===== src/rtl/dffram_2r1w_ctrl.sv =====
// dffram_2r1w_ctrl: client-side controller for a 256x16 2R1W DFFRAM macro.
// Port 0 is shared between the write channel and read channel A.
// Port 1 serves read channel B only.
// Read responses have one-cycle latency and are held under back-pressure.
// Optional feature macro: DFFRAM_CTRL_BYPASS_EN. When defined, a same-cycle
// write and read B to the same address forward the written byte lanes into
// the read-B response.
module dffram_2r1w_ctrl #(
  parameter int AW    = 8,
  parameter int DW    = 16,
  parameter int WSIZE = 2
) (
  input  logic             CLK,
  input  logic             RST_N,
  input  logic             wr_valid,
  output logic             wr_ready,
  input  logic [AW-1:0]    wr_addr,
  input  logic [DW-1:0]    wr_data,
  input  logic [WSIZE-1:0] wr_be,
  input  logic             rda_valid,
  output logic             rda_ready,
  input  logic [AW-1:0]    rda_addr,
  output logic             rda_rvalid,
  input  logic             rda_rready,
  output logic [DW-1:0]    rda_rdata,
  input  logic             rdb_valid,
  output logic             rdb_ready,
  input  logic [AW-1:0]    rdb_addr,
  output logic             rdb_rvalid,
  input  logic             rdb_rready,
  output logic [DW-1:0]    rdb_rdata,
  output logic             ram_EN0,
  output logic             ram_EN1,
  output logic [WSIZE-1:0] ram_WE0,
  output logic [AW-1:0]    ram_A0,
  output logic [AW-1:0]    ram_A1,
  output logic [DW-1:0]    ram_Di0,
  input  logic [DW-1:0]    ram_Do0,
  input  logic [DW-1:0]    ram_Do1
);

  logic          pri_reg;
  logic          a_rvalid_reg, a_first_reg;
  logic [DW-1:0] a_hold_reg;
  logic          b_rvalid_reg, b_first_reg;
  logic [DW-1:0] b_hold_reg;
  logic [DW-1:0] b_fresh;
  logic          a_req, contend;
  logic          grant_w, grant_a, grant_b;

  // Arbitration: eligibility from response-slot state, port 0 settled by pri.
  // Everything is forced idle while reset is asserted.
  always_comb begin
    a_req   = rda_valid && (!a_rvalid_reg || rda_rready);
    contend = wr_valid && a_req;
    grant_w = 1'b0;
    grant_a = 1'b0;
    grant_b = 1'b0;
    if (RST_N) begin
      grant_w = wr_valid && (!a_req || !pri_reg);
      grant_a = a_req && (!wr_valid || pri_reg);
      grant_b = rdb_valid && (!b_rvalid_reg || rdb_rready);
    end
  end

  assign wr_ready  = grant_w;
  assign rda_ready = grant_a;
  assign rdb_ready = grant_b;

  // Macro port drive: granted request fields, zeros otherwise.
  always_comb begin
    ram_EN0 = 1'b0;
    ram_WE0 = '0;
    ram_A0  = '0;
    ram_Di0 = '0;
    ram_EN1 = grant_b;
    ram_A1  = grant_b ? rdb_addr : '0;
    if (grant_w) begin
      ram_EN0 = 1'b1;
      ram_WE0 = wr_be;
      ram_A0  = wr_addr;
      ram_Di0 = wr_data;
    end else if (grant_a) begin
      ram_EN0 = 1'b1;
      ram_A0  = rda_addr;
    end
  end

  // Priority flag flips after every contended grant so the loser wins next.
  always_ff @(posedge CLK or negedge RST_N) begin
    if (!RST_N) begin
      pri_reg <= 1'b0;
    end else if (contend) begin
      pri_reg <= !pri_reg;
    end
  end

  // Read-A response slot: first cycle passes ram_Do0 through, then holds.
  always_ff @(posedge CLK or negedge RST_N) begin
    if (!RST_N) begin
      a_rvalid_reg <= 1'b0;
      a_first_reg  <= 1'b0;
      a_hold_reg   <= '0;
    end else begin
      if (grant_a) begin
        a_rvalid_reg <= 1'b1;
        a_first_reg  <= 1'b1;
      end else begin
        a_first_reg <= 1'b0;
        if (rda_rready) a_rvalid_reg <= 1'b0;
      end
      if (a_first_reg) a_hold_reg <= ram_Do0;
    end
  end

  assign rda_rvalid = a_rvalid_reg;
  assign rda_rdata  = a_first_reg ? ram_Do0 : a_hold_reg;

`ifdef DFFRAM_CTRL_BYPASS_EN
  logic [WSIZE-1:0] byp_mask_reg;
  logic [DW-1:0]    byp_data_reg;

  // Capture forwarding lanes when a write and read B hit the same word.
  always_ff @(posedge CLK or negedge RST_N) begin
    if (!RST_N) begin
      byp_mask_reg <= '0;
      byp_data_reg <= '0;
    end else if (grant_b) begin
      byp_mask_reg <= (grant_w && (wr_addr == rdb_addr)) ? wr_be : '0;
      byp_data_reg <= wr_data;
    end
  end

  for (genvar gi = 0; gi < WSIZE; gi++) begin : g_merge
    assign b_fresh[gi*8 +: 8] = byp_mask_reg[gi] ? byp_data_reg[gi*8 +: 8]
                                                 : ram_Do1[gi*8 +: 8];
  end
`else
  assign b_fresh = ram_Do1;
`endif

  // Read-B response slot: same scheme as A, sourced from the (merged) port 1.
  always_ff @(posedge CLK or negedge RST_N) begin
    if (!RST_N) begin
      b_rvalid_reg <= 1'b0;
      b_first_reg  <= 1'b0;
      b_hold_reg   <= '0;
    end else begin
      if (grant_b) begin
        b_rvalid_reg <= 1'b1;
        b_first_reg  <= 1'b1;
      end else begin
        b_first_reg <= 1'b0;
        if (rdb_rready) b_rvalid_reg <= 1'b0;
      end
      if (b_first_reg) b_hold_reg <= b_fresh;
    end
  end

  assign rdb_rvalid = b_rvalid_reg;
  assign rdb_rdata  = b_first_reg ? b_fresh : b_hold_reg;

endmodule


===== config.mk =====
export PLATFORM = asap7
export DESIGN_NAME = dffram_2r1w_ctrl
export DESIGN_NICKNAME = d
export VERILOG_FILES = /design/src/rtl/dffram_2r1w_ctrl.sv
export SDC_FILE = /design/constraint.sdc
export NUM_CORES = 1
export LEC_CHECK = 0
export ABC_AREA = 1
export BUFFER_PORTS_ARGS = -buffer_cell BUFx2_ASAP7_75t_R
export CORE_UTILIZATION = 47
export CORNER = TC
export CTS_CLUSTER_SIZE = 10
export DETAILED_ROUTE_END_ITERATION = 10
export PLACE_DENSITY = 0.87
export SKIP_CTS_REPAIR_TIMING = 1
export SLEW_MARGIN = 30
export SYNTH_ARGS = -nofsm -noshare
export SYNTH_HDL_FRONTEND = slang
export SYNTH_SLANG_ARGS = --single-unit

===== constraint.sdc =====
# times in ps, capacitances in fF
create_clock -name CLK -period 440 [get_ports CLK]
set_input_delay 22 -clock CLK [delete_from_list [all_inputs] [get_ports CLK]]
set_output_delay 22 -clock CLK [all_outputs]
set_load 5 [all_outputs]

==> run summary, run 1 <==
The sum of net half-perimeters after detailed placement is 584 um, and the total instance count after detailed placement is 428. At the worst endpoint, the required time is 418 ps. Data on the critical path arrives at its endpoint at 299 ps.

Summing all non-filler instances in the final layout gives an area of 45.7 um2. The most used flip-flop cell after synthesis is DFFASRHQNx1. The number of input and output port buffers inserted is 153. The number of antenna-violating nets in the routed design is 0.

After global routing the overflow that remains totals 0. The highest metal layer carrying signal wires in the routed design is M5. The post-layout net count came out at 501. After detailed routing, the number of remaining DRC violations is 0. Clock-pin slew was measured on the worst setup and hold paths at 35 ps. The ratio of cells with drive above 1 in the final layout was 0.612; the overall fraction of global-route tracks in use was 0.0872. The logs give 0.497 for the combinational fraction of design power and 1 for the number of synthesis warnings.

Die boundary height: 9.79 um. The finished layout holds 476 standard cells, fillers aside. For the diode insertion count for antenna repair, the log shows 0. The first global-routing pass estimated 1070 um of wire. After detailed routing, the total wire length is 745 um. The wire length per cell after detailed routing was 1.57 um; the post-synthesis cell count was 191. The synthesized design contains 37 register bits. Final worst-path cycle share: 0.729. The TritonCTS buffer count is 5.

Dividing total power by cell area gives a power density of 8280 nW/um2. TritonCTS built the clock tree. The logs give 2 for the detailed-routing iteration count for the pre-antenna-repair pass and 221 um for the total routed wire length on the M2 layer. The via count of the first global-routing pass was 2423; the maximum clock frequency was 3120 MHz. Compared with the post-synthesis result, the final layout area differs by 60.5%. The tools report the area of placed instances as 42.1 um2. The floorplan step defined a die boundary enclosing 95.7 um2. Entering global routing, the biggest net connects 38 pins.

The run gives 292 as the filler cell count. The run gives 2620 as the number of vias in the routed layout. The final critical delay including setup and external delays was 321 ps. Setup repair after global routing left no endpoint under its margin.

The tool flagged a number of max-cap violations equal to 0. The tools report the number of max-slew violations in the final report as 0. The tools report the type of element capturing the critical path as a primary output. The core region is 58.4 um2.

The cell chosen for the clock root was BUFx2. The share of synthesized flip-flops with an asynchronous set or reset came out at 1.00. 154 I/O pins were placed.

Startpoint kind of the worst setup timing path: a flip-flop. The total internal power is 0.222 mW. In this run the worst hold path is classified as in2reg.

The total leakage power is 34.7 nW, and the average footprint of a synthesized cell is 0.149 um2. For the normalized max-slew margin, the log shows 0.591. The proportion of synthesized chip area in sequential cells came out at 0.492. The floorplan has 28 rows.

The starting density of the core is 0.488, and the post-route clock skew is 4.08 ps. Number of hold violations in the final report: 0. The type of the setup path with the least slack was reg2out. The run gives 0.555 as the global placer's final weighted congestion. The floorplan step set the die width to 9.79 um. The detailed router finished its first iteration with 14 violations. The clock net in this run drives a total of 37 sinks. Setup violations remaining at the end of the flow were counted as 0. The run gives 2 as the maximum clock path buffer count.

The part of the total power dissipated in the clock network was 0.138. The switching power as a share of total power is 0.413. For the final routed database, the setup TNS stands at 0 ps.

The unique cell type count in the Yosys netlist was 17; the area taken by flip-flops and latches was 14.0 um2. IR analysis of the VDD net gives a maximum drop of 2360 uV. Summed over all nets, wire length on M4 after detailed routing comes to 82 um.

After synthesis the cells add up to 28.5 um2. For the worst flop-to-flop path, the logic depth is 4. Along the worst hold path, the cell count comes to 3.

The share of the core filled with cells in the final layout is 0.783, and the transition time at the pin with the least slew margin is 131 ps. The area of combinational cells with multiple inputs was 12.3 um2. In the detailed route, the total length drawn on M3 is 357 um.

The sequential power share was 0.365; the average via count per standard cell was 5.50. In this run the worst path has a maximum fanout of 19. The flow ran to the end, and the final reports show no timing, DRC or antenna violations. In this run the number of H-tree levels came out at 2.

At the later pin of the worst-skew pair, clock insertion delay measures 52 ps. For the net load switching power, the log shows 0.156 mW.
[logic make-up (layout without fill, tap and decap cells)]
group           Yosys count  count (layout)  synth area share
simple gates             71              71             0.257
other cells               1              37           0.00154
flops                    37              37             0.492
xor+xnor                  1               1           0.00563
buf+inv                  35             228            0.0737
compound gates           46              46             0.170
[area by class of cell]
class                           instances  area share
Tap cell                               56      0.0357
Clock inverter                          1     0.00191
Timing Repair Buffer                  197       0.315
Sequential cell                        37       0.307
Multi-Input combinational cell        118       0.269
Tie cell                               37      0.0354
Inverter                               24      0.0242
Clock buffer                            6      0.0118
[stage by stage]
stage	hold WS (ps)	setup slack, ps	power, mW
6_report	4.23	119	0.379
2_1_floorplan	0.837	208	0.270
5_1_grt	1.25	103	0.390
4_1_cts	-45.1	119	0.374
3_5_place_dp	16.9	182	0.323
3_3_place_gp	16.8	185	0.321
[power groups by stage]
stage                     Sequential, mW  Clock, mW  Combinational (mW)
after global routing               0.139     0.0552               0.195
after global placement             0.141          0               0.180
after CTS                          0.138     0.0532               0.182
final                              0.138     0.0524               0.188
after floorplan                    0.140          0               0.129
after detailed placement           0.142          0               0.182
[cells in the mapped netlist (2+ instances only)]
cell / count / area share
AO21x1: 2 / 0.0061
OAI21x1: 11 / 0.045
NOR2x1: 9 / 0.028
DFFASRHQNx1: 37 / 0.49
NAND2x1: 34 / 0.10
AND2x4: 9 / 0.046
AND2x2: 10 / 0.031
BUFx2: 10 / 0.026
OA21x2: 32 / 0.11
NAND3x1: 8 / 0.045
INVx1: 23 / 0.035
[worst max-delay path: stages (launching register included)]
cell         delay (ps)
DFFASRHQNx1          74
OAI21x1              17
OAI21x1              55
INVx5                38
AND2x4               30
BUFx2                27
[metal layers]
metal	up-vias	GRT usage
M7	-	0
M4	97	0.0553
M3	208	0.161
M1	1011	-
M2	1304	0.150
M6	0	0
M5	0	0.0699
[cell usage in the layout (no fill, tap or decap)]
master	n
AND2x2	10
AND2x4	9
AO21x1	2
AOI21x1	1
BUFx2	199
BUFx3	3
BUFx8	1
DFFASRHQNx1	37
INVx1	23
INVx4	1
INVx5	1
NAND2x1	34
NAND3x1	8
NOR2x1	9
OA21x2	32
OAI21x1	11
OR3x1	1
TIEHIx1	37
XOR2x2	1
[path summary, 6_finish.rpt]
path / startpoint / endpoint / slack, ps
setup / recovery: rda_rvalid / ram_Di0[13] / 119
hold / removal: ram_Do0[7] / a_hold_reg[7] / 4
setup reg to reg: rda_rvalid / pri_reg / 211
hold reg to reg: rda_rvalid / rda_rvalid / 62
max in group asynchronous: RST_N / a_hold_reg[10] / 371
min in group asynchronous: RST_N / rda_rvalid / 10
Note: power is estimated with default switching activity, not from simulation.
==> run 2: changes to the inputs <==
- CORE_UTILIZATION: 47 -> 43
- PLACE_DENSITY: 0.87 -> 0.81
- clock period: 440 -> 310 ps (I/O delays scaled with it)
==> run 2 against run 1 <==
  * Worst hold slack lost 0.90 ps
  * Register-to-register slack lost 100 ps
  * Setup slack lost 100 ps
  * Utilization shrank 1.6 points
  * Sequential cell count is the same
  * Clock power grew 47%
  * Power grew 45%
  * Die area grew 7.4%
  * Final cell count grew 8.4%
  * Count of clock-buffer cells in the layout grew 1
  * Critical path depth is the same
  * Wire length grew 5.2%
==> run summary, run 2 (synthesized netlist as in run 1, its figures left out) <==
Transition time at the pin with the least slew margin: 114 ps (-16.5 ps). The global routing stage identified its most utilized layer as M3. For the maximum clock path buffer count, the log shows 2 (unchanged). The longest individual stage delay on the worst path was 76 ps (+2 ps). Among the stages of the critical path, the cell type that occurs most often is OAI21x1.

The number of hold violations in the final report came out at 0 (unchanged). The maximum net fanout on the critical path is 19 (unchanged), and the clock-pin slew of the registers on the worst-case setup and hold paths is 32 ps (-3 ps). The die boundary height came out at 10.1 um (+3.6%). The slowest library cell on the worst path is DFFASRHQNx1. The endpoint required time on the critical path is 295 ps (-123 ps), and the area of the placeable core is 63.4 um2 (+8.6%).

The logs give 0.139 (about the same) for the part of the total power dissipated in the clock network and 278 ps (-20 ps) for the data arrival time at the worst-slack endpoint. The design area was 48.7 um2 (+6.4%); the sequential power share was 0.355 (-0.010). The share of the core filled with cells in the final layout was 0.767 (-0.0163); the post-synthesis to final-layout area growth was 70.8%. Timing would allow up to 3400 MHz. The cell chosen for the clock root was BUFx2. The startpoint kind of the worst setup timing path is a flip-flop. The tools report the area taken by flip-flops and latches as 14.0 um2 (unchanged). Net load switching power: 0.224 mW (+43%). Setup repair after global routing left no endpoint under its margin. The final critical delay including setup and external delays is 294 ps, and the worst hold margin is 3.33 ps (-0.903 ps). The total wirelength of the detailed-routed design was 784 um (+5.2%); the M2 usage in global routing was 0.153 (+0.00254).

The average via count per standard cell came out at 5.39 (-2.1%). The total congestion overflow came out at 0 (unchanged). The logs give 0 (unchanged) for the diode insertion count for antenna repair and 0.540 (-2.7%) for the global placer's final weighted congestion.

The area of combinational cells with multiple inputs was 12.3 um2 (unchanged). The sum of net half-perimeters after detailed placement was 606 um (+3.8%). Total power density per cell area: 11300 nW/um2 (+37%).

The clock sink total is 37 (unchanged). The library cell used most frequently in the layout, excluding fill and tap cells, is BUFx2. For the total leakage power, the log shows 37.7 nW (+8.8%). The total internal power is 0.326 mW (+47%), and the setup TNS is 0 ps (unchanged). The normalized max-slew margin is 0.642 (+0.0517), and the number of input and output port buffers inserted is 153 (unchanged).

The logs give 0 (unchanged) for the number of antenna-violating nets in the routed design and 51 ps (-2 ps) for the clock latency of the later-clocked register in the worst-skew pair. The number of standard-cell rows in the floorplan came out at 29 (+3.6%). The tools report the combinational fraction of design power as 0.505 (+0.008).

Broken down by cell family, the worst path's largest delay share belongs to flip-flops. The final worst setup slack was 16.0 ps (-103 ps); the max capacitance violation total was 0 (unchanged). The run finished with clean final reports. Worst slack after detailed placement: 58.0 ps (-124 ps). Maximum number of pins on one net before global-route repair: 39 (+2.6%). The logs give 430 (+0.47%) for the total instance count after detailed placement and 1130 um (+5.4%) for the first-pass GRT wire length.

The total chip power is 0.550 mW (+45%). The run gives 0.0535 (-0.00177) as the M4 routing resource usage after global routing. Type of the setup path with the least slack: reg2out.

The logs give 0.0860 (-0.00127) for the overall fraction of global-route tracks in use and 103 um2 (+7.4%) for the area enclosed by the die boundary. The number of endpoints failing setup at the final stage came out at 0 (unchanged). The M3 track utilization from global routing was 0.162 (+0.00157); the detailed-routing iteration count for the pre-antenna-repair pass was 4 (+2). The wire length per cell after detailed routing was 1.52 um (-2.9%); the initial detailed-routing violation count was 70 (+56). The post-route clock skew was 3.97 ps (-0.108 ps); the via count of the first global-routing pass was 2531 (+4.5%). The critical path goes through OAI21x1, OAI21x1, INVx5, AND2x2, BUFx2. The filler cell count was 322 (+10%); the width of the chip was 10.1 um (+3.6%). The starting density of the core is 0.449 (-0.0388), and the ratio of cells with drive above 1 in the final layout is 0.646 (+0.0344). The top cell types in the final layout, fill and taps aside, are BUFx2 (231), DFFASRHQNx1 (37), TIEHIx1 (37).

The level count of the clock H-tree was 2 (unchanged); the area of placed instances was 42.2 um2 (+0.14%). The number of top-level pins was 154 (unchanged); the final worst-path cycle share was 0.948. The run gives 3380 uV (+43%) as the peak supply drop. The post-layout net count came out at 538 (+7.4%). For the TritonCTS buffer count, the log shows 5 (unchanged). The type of element capturing the critical path is a primary output.

The run gives 0 (unchanged) as the number of max-slew violations in the final report. For the number of vias in the routed layout, the log shows 2780 (+6.1%). The number of design rule violations left after detail routing is 0 (unchanged), and the switching power as a share of total power is 0.407 (-0.00574). The buffers plus inverters on the worst setup path works out to 2 (unchanged). The tightest min-delay check is of the in2reg type. TritonCTS built the clock tree. The number of non-filler instances in the completed layout came out at 516 (+8.4%).
run 2: changes by cell type in the layout (fill, tap and decap cells not counted), sizes merged:
cell / change
BUF: +38
run 2: path summary, 6_finish.rpt:
path | endpoint | slack, ps | from | depth (start not counted)
max | ram_Di0[0] | 16 | rda_rvalid | 5
min | rda_rvalid | 3 | rda_rready | 4
max reg2reg | a_first_reg | 109 | pri_reg | 3
min reg2reg | rda_rvalid | 62 | rda_rvalid | 1
max in group asynchronous | pri_reg | 263 | RST_N | 3
min in group asynchronous | a_hold_reg[5] | 13 | RST_N | 3
run 2: power groups by stage:
stage | Combinational (mW) | Clock (mW) | Sequential (mW)
final | 0.278 | 0.0768 | 0.196
after global routing | 0.289 | 0.0823 | 0.197
after CTS | 0.259 | 0.0778 | 0.196
after detailed placement | 0.259 | 0 | 0.201
after global placement | 0.257 | 0 | 0.199
after floorplan | 0.184 | 0 | 0.199
run 2: per-layer routing:
| metal | part of all wire | wire length (um) |
|---|---|---|
| M2 | 0.29 | 230 |
| M3 | 0.49 | 386 |
| M4 | 0.11 | 85 |
| M5 | 0.10 | 81 |
| M6 | 0 | 0 |
| M7 | 0 | 0 |
run 2: area by class of cell:
| type | instances | area share |
|---|---|---|
| timing repair buffer | 234 | 0.353 |
| sequential | 37 | 0.288 |
| multi-input combinational | 118 | 0.253 |
| tap | 58 | 0.0348 |
| tie | 37 | 0.0333 |
| inverter | 24 | 0.0231 |
| clock buffer | 7 | 0.0126 |
| clock inverter | 1 | 0.00150 |
run 2: worst min-delay path, delay by kind of cell:
family                 cells  cell delay, ps
buffers and inverters      3              49
AO/OA/AOI/OAI              1               9
==> run 3: changes to the inputs <==
==> constraint.sdc (replaced) <==
# times in ps, capacitances in fF
create_clock -name CLK -period 310 [get_ports CLK]
set_input_delay 62 -clock CLK [delete_from_list [all_inputs] [get_ports CLK]]
set_output_delay 62 -clock CLK [all_outputs]
set_load 5 [all_outputs]
==> run 3 against run 2 <==
  * The run now ends with setup timing unresolved
  * Maximum frequency fell by 6.4%
  * Clock skew rose by 0.43 ps
  * Combinational power barely moved
  * Largest cell class is now flip-flops and latches
  * Clock power fell by 4.2%
  * Utilization fell by 5.3 points
  * Setup slack got worse by 20 ps
  * Final cell count fell by 13%
  * Sequential share of layout area rose by 2.1 points
  * Largest power group unchanged
  * Register-to-register slack improved by 10 ps
==> run summary, run 3 (synthesized netlist as in run 1, its figures left out) <==
The tools report the number of hold violations in the final report as 0 (unchanged). The root buffer cell chosen for the clock tree is BUFx2. The total leakage power is 37.1 nW (-1.6%), and the wire length per cell after detailed routing is 1.65 um (+8.4%). The critical path is of the reg2out type. The flow ran to the end, but the final reports show violations. The clock-pin slew of the registers on the worst-case setup and hold paths came out at 32 ps (about the same).

The tools report the via count of the first global-routing pass as 2443 (-3.5%). The design area came out at 45.3 um2 (-6.9%). The data arrival time at the worst-slack endpoint is 252 ps (-26 ps), and the number of endpoints failing setup at the final stage is 13 (+13). The initial detailed-routing violation count came out at 49 (-30%).

The number of vias in the routed layout came out at 2455 (-12%). For the first-pass GRT wire length, the log shows 1100 um (-2.1%). Startpoint kind of the worst setup timing path: a flip-flop. The number of antenna-violating nets in the routed design came out at 0 (unchanged). The number of max-slew violations in the final report was 0 (unchanged); the final worst setup slack was -4.02 ps (-20.0 ps). The ratio of cells with drive above 1 in the final layout was 0.594 (-0.0519); the total power density per cell area was 12000 nW/um2 (+6.1%). TritonCTS built the clock tree. The starting density of the core is 0.449 (unchanged), and the area of the placeable core is 63.4 um2 (unchanged). The tools report the number of design rule violations left after detail routing as 0 (unchanged). STA classifies the critical path endpoint as a primary output. For the total wirelength of the detailed-routed design, the log shows 741 um (-5.5%).

The die boundary height is 10.1 um (unchanged). The tools report the detailed-routing iteration count for the pre-antenna-repair pass as 2 (-2). The post-layout net count was 473 (-12%); the level count of the clock H-tree was 2 (unchanged). The clock sink total is 37 (unchanged), and the final worst-path cycle share is 1.01 (+0.0647). The most critical setup path has its startpoint at rda_rvalid. The diode insertion count for antenna repair is 0 (unchanged), and the maximum clock path buffer count is 2 (unchanged). The type of the most critical hold path was in2async. For the peak supply drop, the log shows 3050 uV (-9.7%). The run gives 0 (unchanged) as the total congestion overflow. The tools report the sum of net half-perimeters after detailed placement as 599 um (-1.2%). Compared with the post-synthesis result, the final layout area differs by 59.0%.

The run gives 51 ps (about the same) as the clock latency of the later-clocked register in the worst-skew pair. The run gives 0.660 (+0.0180) as the normalized max-slew margin. Reg-to-reg setup timing slack: 119 ps (+10 ps).

For the number of top-level pins, the log shows 154 (unchanged). Width of the chip: 10.1 um (unchanged). Setup repair after global routing could not meet its margin everywhere. Worst hold margin: 13.1 ps (+9.77 ps). The area of placed instances was 42.4 um2 (+0.62%). Total chip power: 0.544 mW (-1.2%). Average via count per standard cell: 5.46 (+1.3%). The max capacitance violation total is 0 (unchanged). The final critical delay including setup and external delays works out to 314 ps (+20.0 ps). The logs give 3180 MHz (-6.4%) for the maximum clock frequency and 0.534 (-1.2%) for the global placer's final weighted congestion. The final reports fail on setup timing. The logs give 103 um2 (unchanged) for the area enclosed by the die boundary and 38 (-2.6%) for the maximum number of pins on one net before global-route repair. The transition time at the pin with the least slew margin is 109 ps (-5.75 ps). Maximum net fanout on the critical path: 8 (-11). The top cell types in the final layout, fill and taps aside, are BUFx2 (124), DFFASRHQNx1 (37), TIEHIx1 (37). The TritonCTS buffer count was 5 (unchanged); the number of input and output port buffers inserted was 153 (unchanged).

Commonest non-fill, non-tap cell in the layout: BUFx2. The tools report the number of standard-cell rows in the floorplan as 29 (unchanged). The endpoint required time on the critical path came out at 248 ps (-46 ps).

Startpoint of the lowest-slack register-to-register path: rda_rvalid. The logs give -30.3 ps (-30.3 ps) for the setup TNS and 0.0857 (-0.000262) for the overall fraction of global-route tracks in use. The post-route clock skew is 4.40 ps (+0.432 ps).
run 3: worst paths after layout:
kind                       cells past startpoint            end
setup / recovery                               6      ram_A0[1]
hold / removal                                 2        pri_reg
setup reg to reg                               5        pri_reg
hold reg to reg                                2  b_hold_reg[2]
max in group asynchronous                      3  a_hold_reg[1]
min in group CLK                               2     rda_rvalid
run 3: metrics by stage:
step | worst slack, ps | util | cells
final | -4.02 | 0.714 | 450
after global routing | -15.9 | 0.714 | 450
after CTS | -26.6 | 0.679 | 440
after detailed placement | 17.0 | 0.669 | 433
after global placement | 19.0 | 0.669 | 433
after floorplan | 37.9 | - | 227
run 3: power by group:
part           internal (mW)  total [mW]  switching, mW  leakage (nW)
Combinational          0.116       0.275          0.159          29.6
Clock                 0.0288      0.0736         0.0447         0.682
Sequential             0.178       0.196         0.0180          6.87
Total                  0.322       0.544          0.222          37.1
run 3: cell type report:
class / count / area, um2
Tie cell: 37 / 1.62
Sequential cell: 37 / 14.0
Multi-Input combinational cell: 118 / 12.5
Timing Repair Buffer: 167 / 13.6
Inverter: 24 / 1.12
Tap cell: 58 / 1.69
Clock inverter: 1 / 0.0875
Fill cell: 373 / 18.1
Timing Repair inverter: 2 / 0.131
Clock buffer: 6 / 0.539
run 3: layer usage:
layer / global-route usage / up-vias / wire length, um
M6: 0 / 0 / 0
M3: 0.156 / 210 / 337
M2: 0.145 / 1183 / 202
M5: 0.0710 / 2 / 97
M4: 0.0572 / 105 / 103
M1: - / 955 / -
M7: 0 / - / 0
run 3: worst max-delay path, cell delays in order, from the launching register on:
cell and delay, ps:
DFFASRHQNx1 73, OAI21x1 23, OAI21x1 14, BUFx6f 25, BUFx6f 23, OAI21x1 14
BUFx3 25
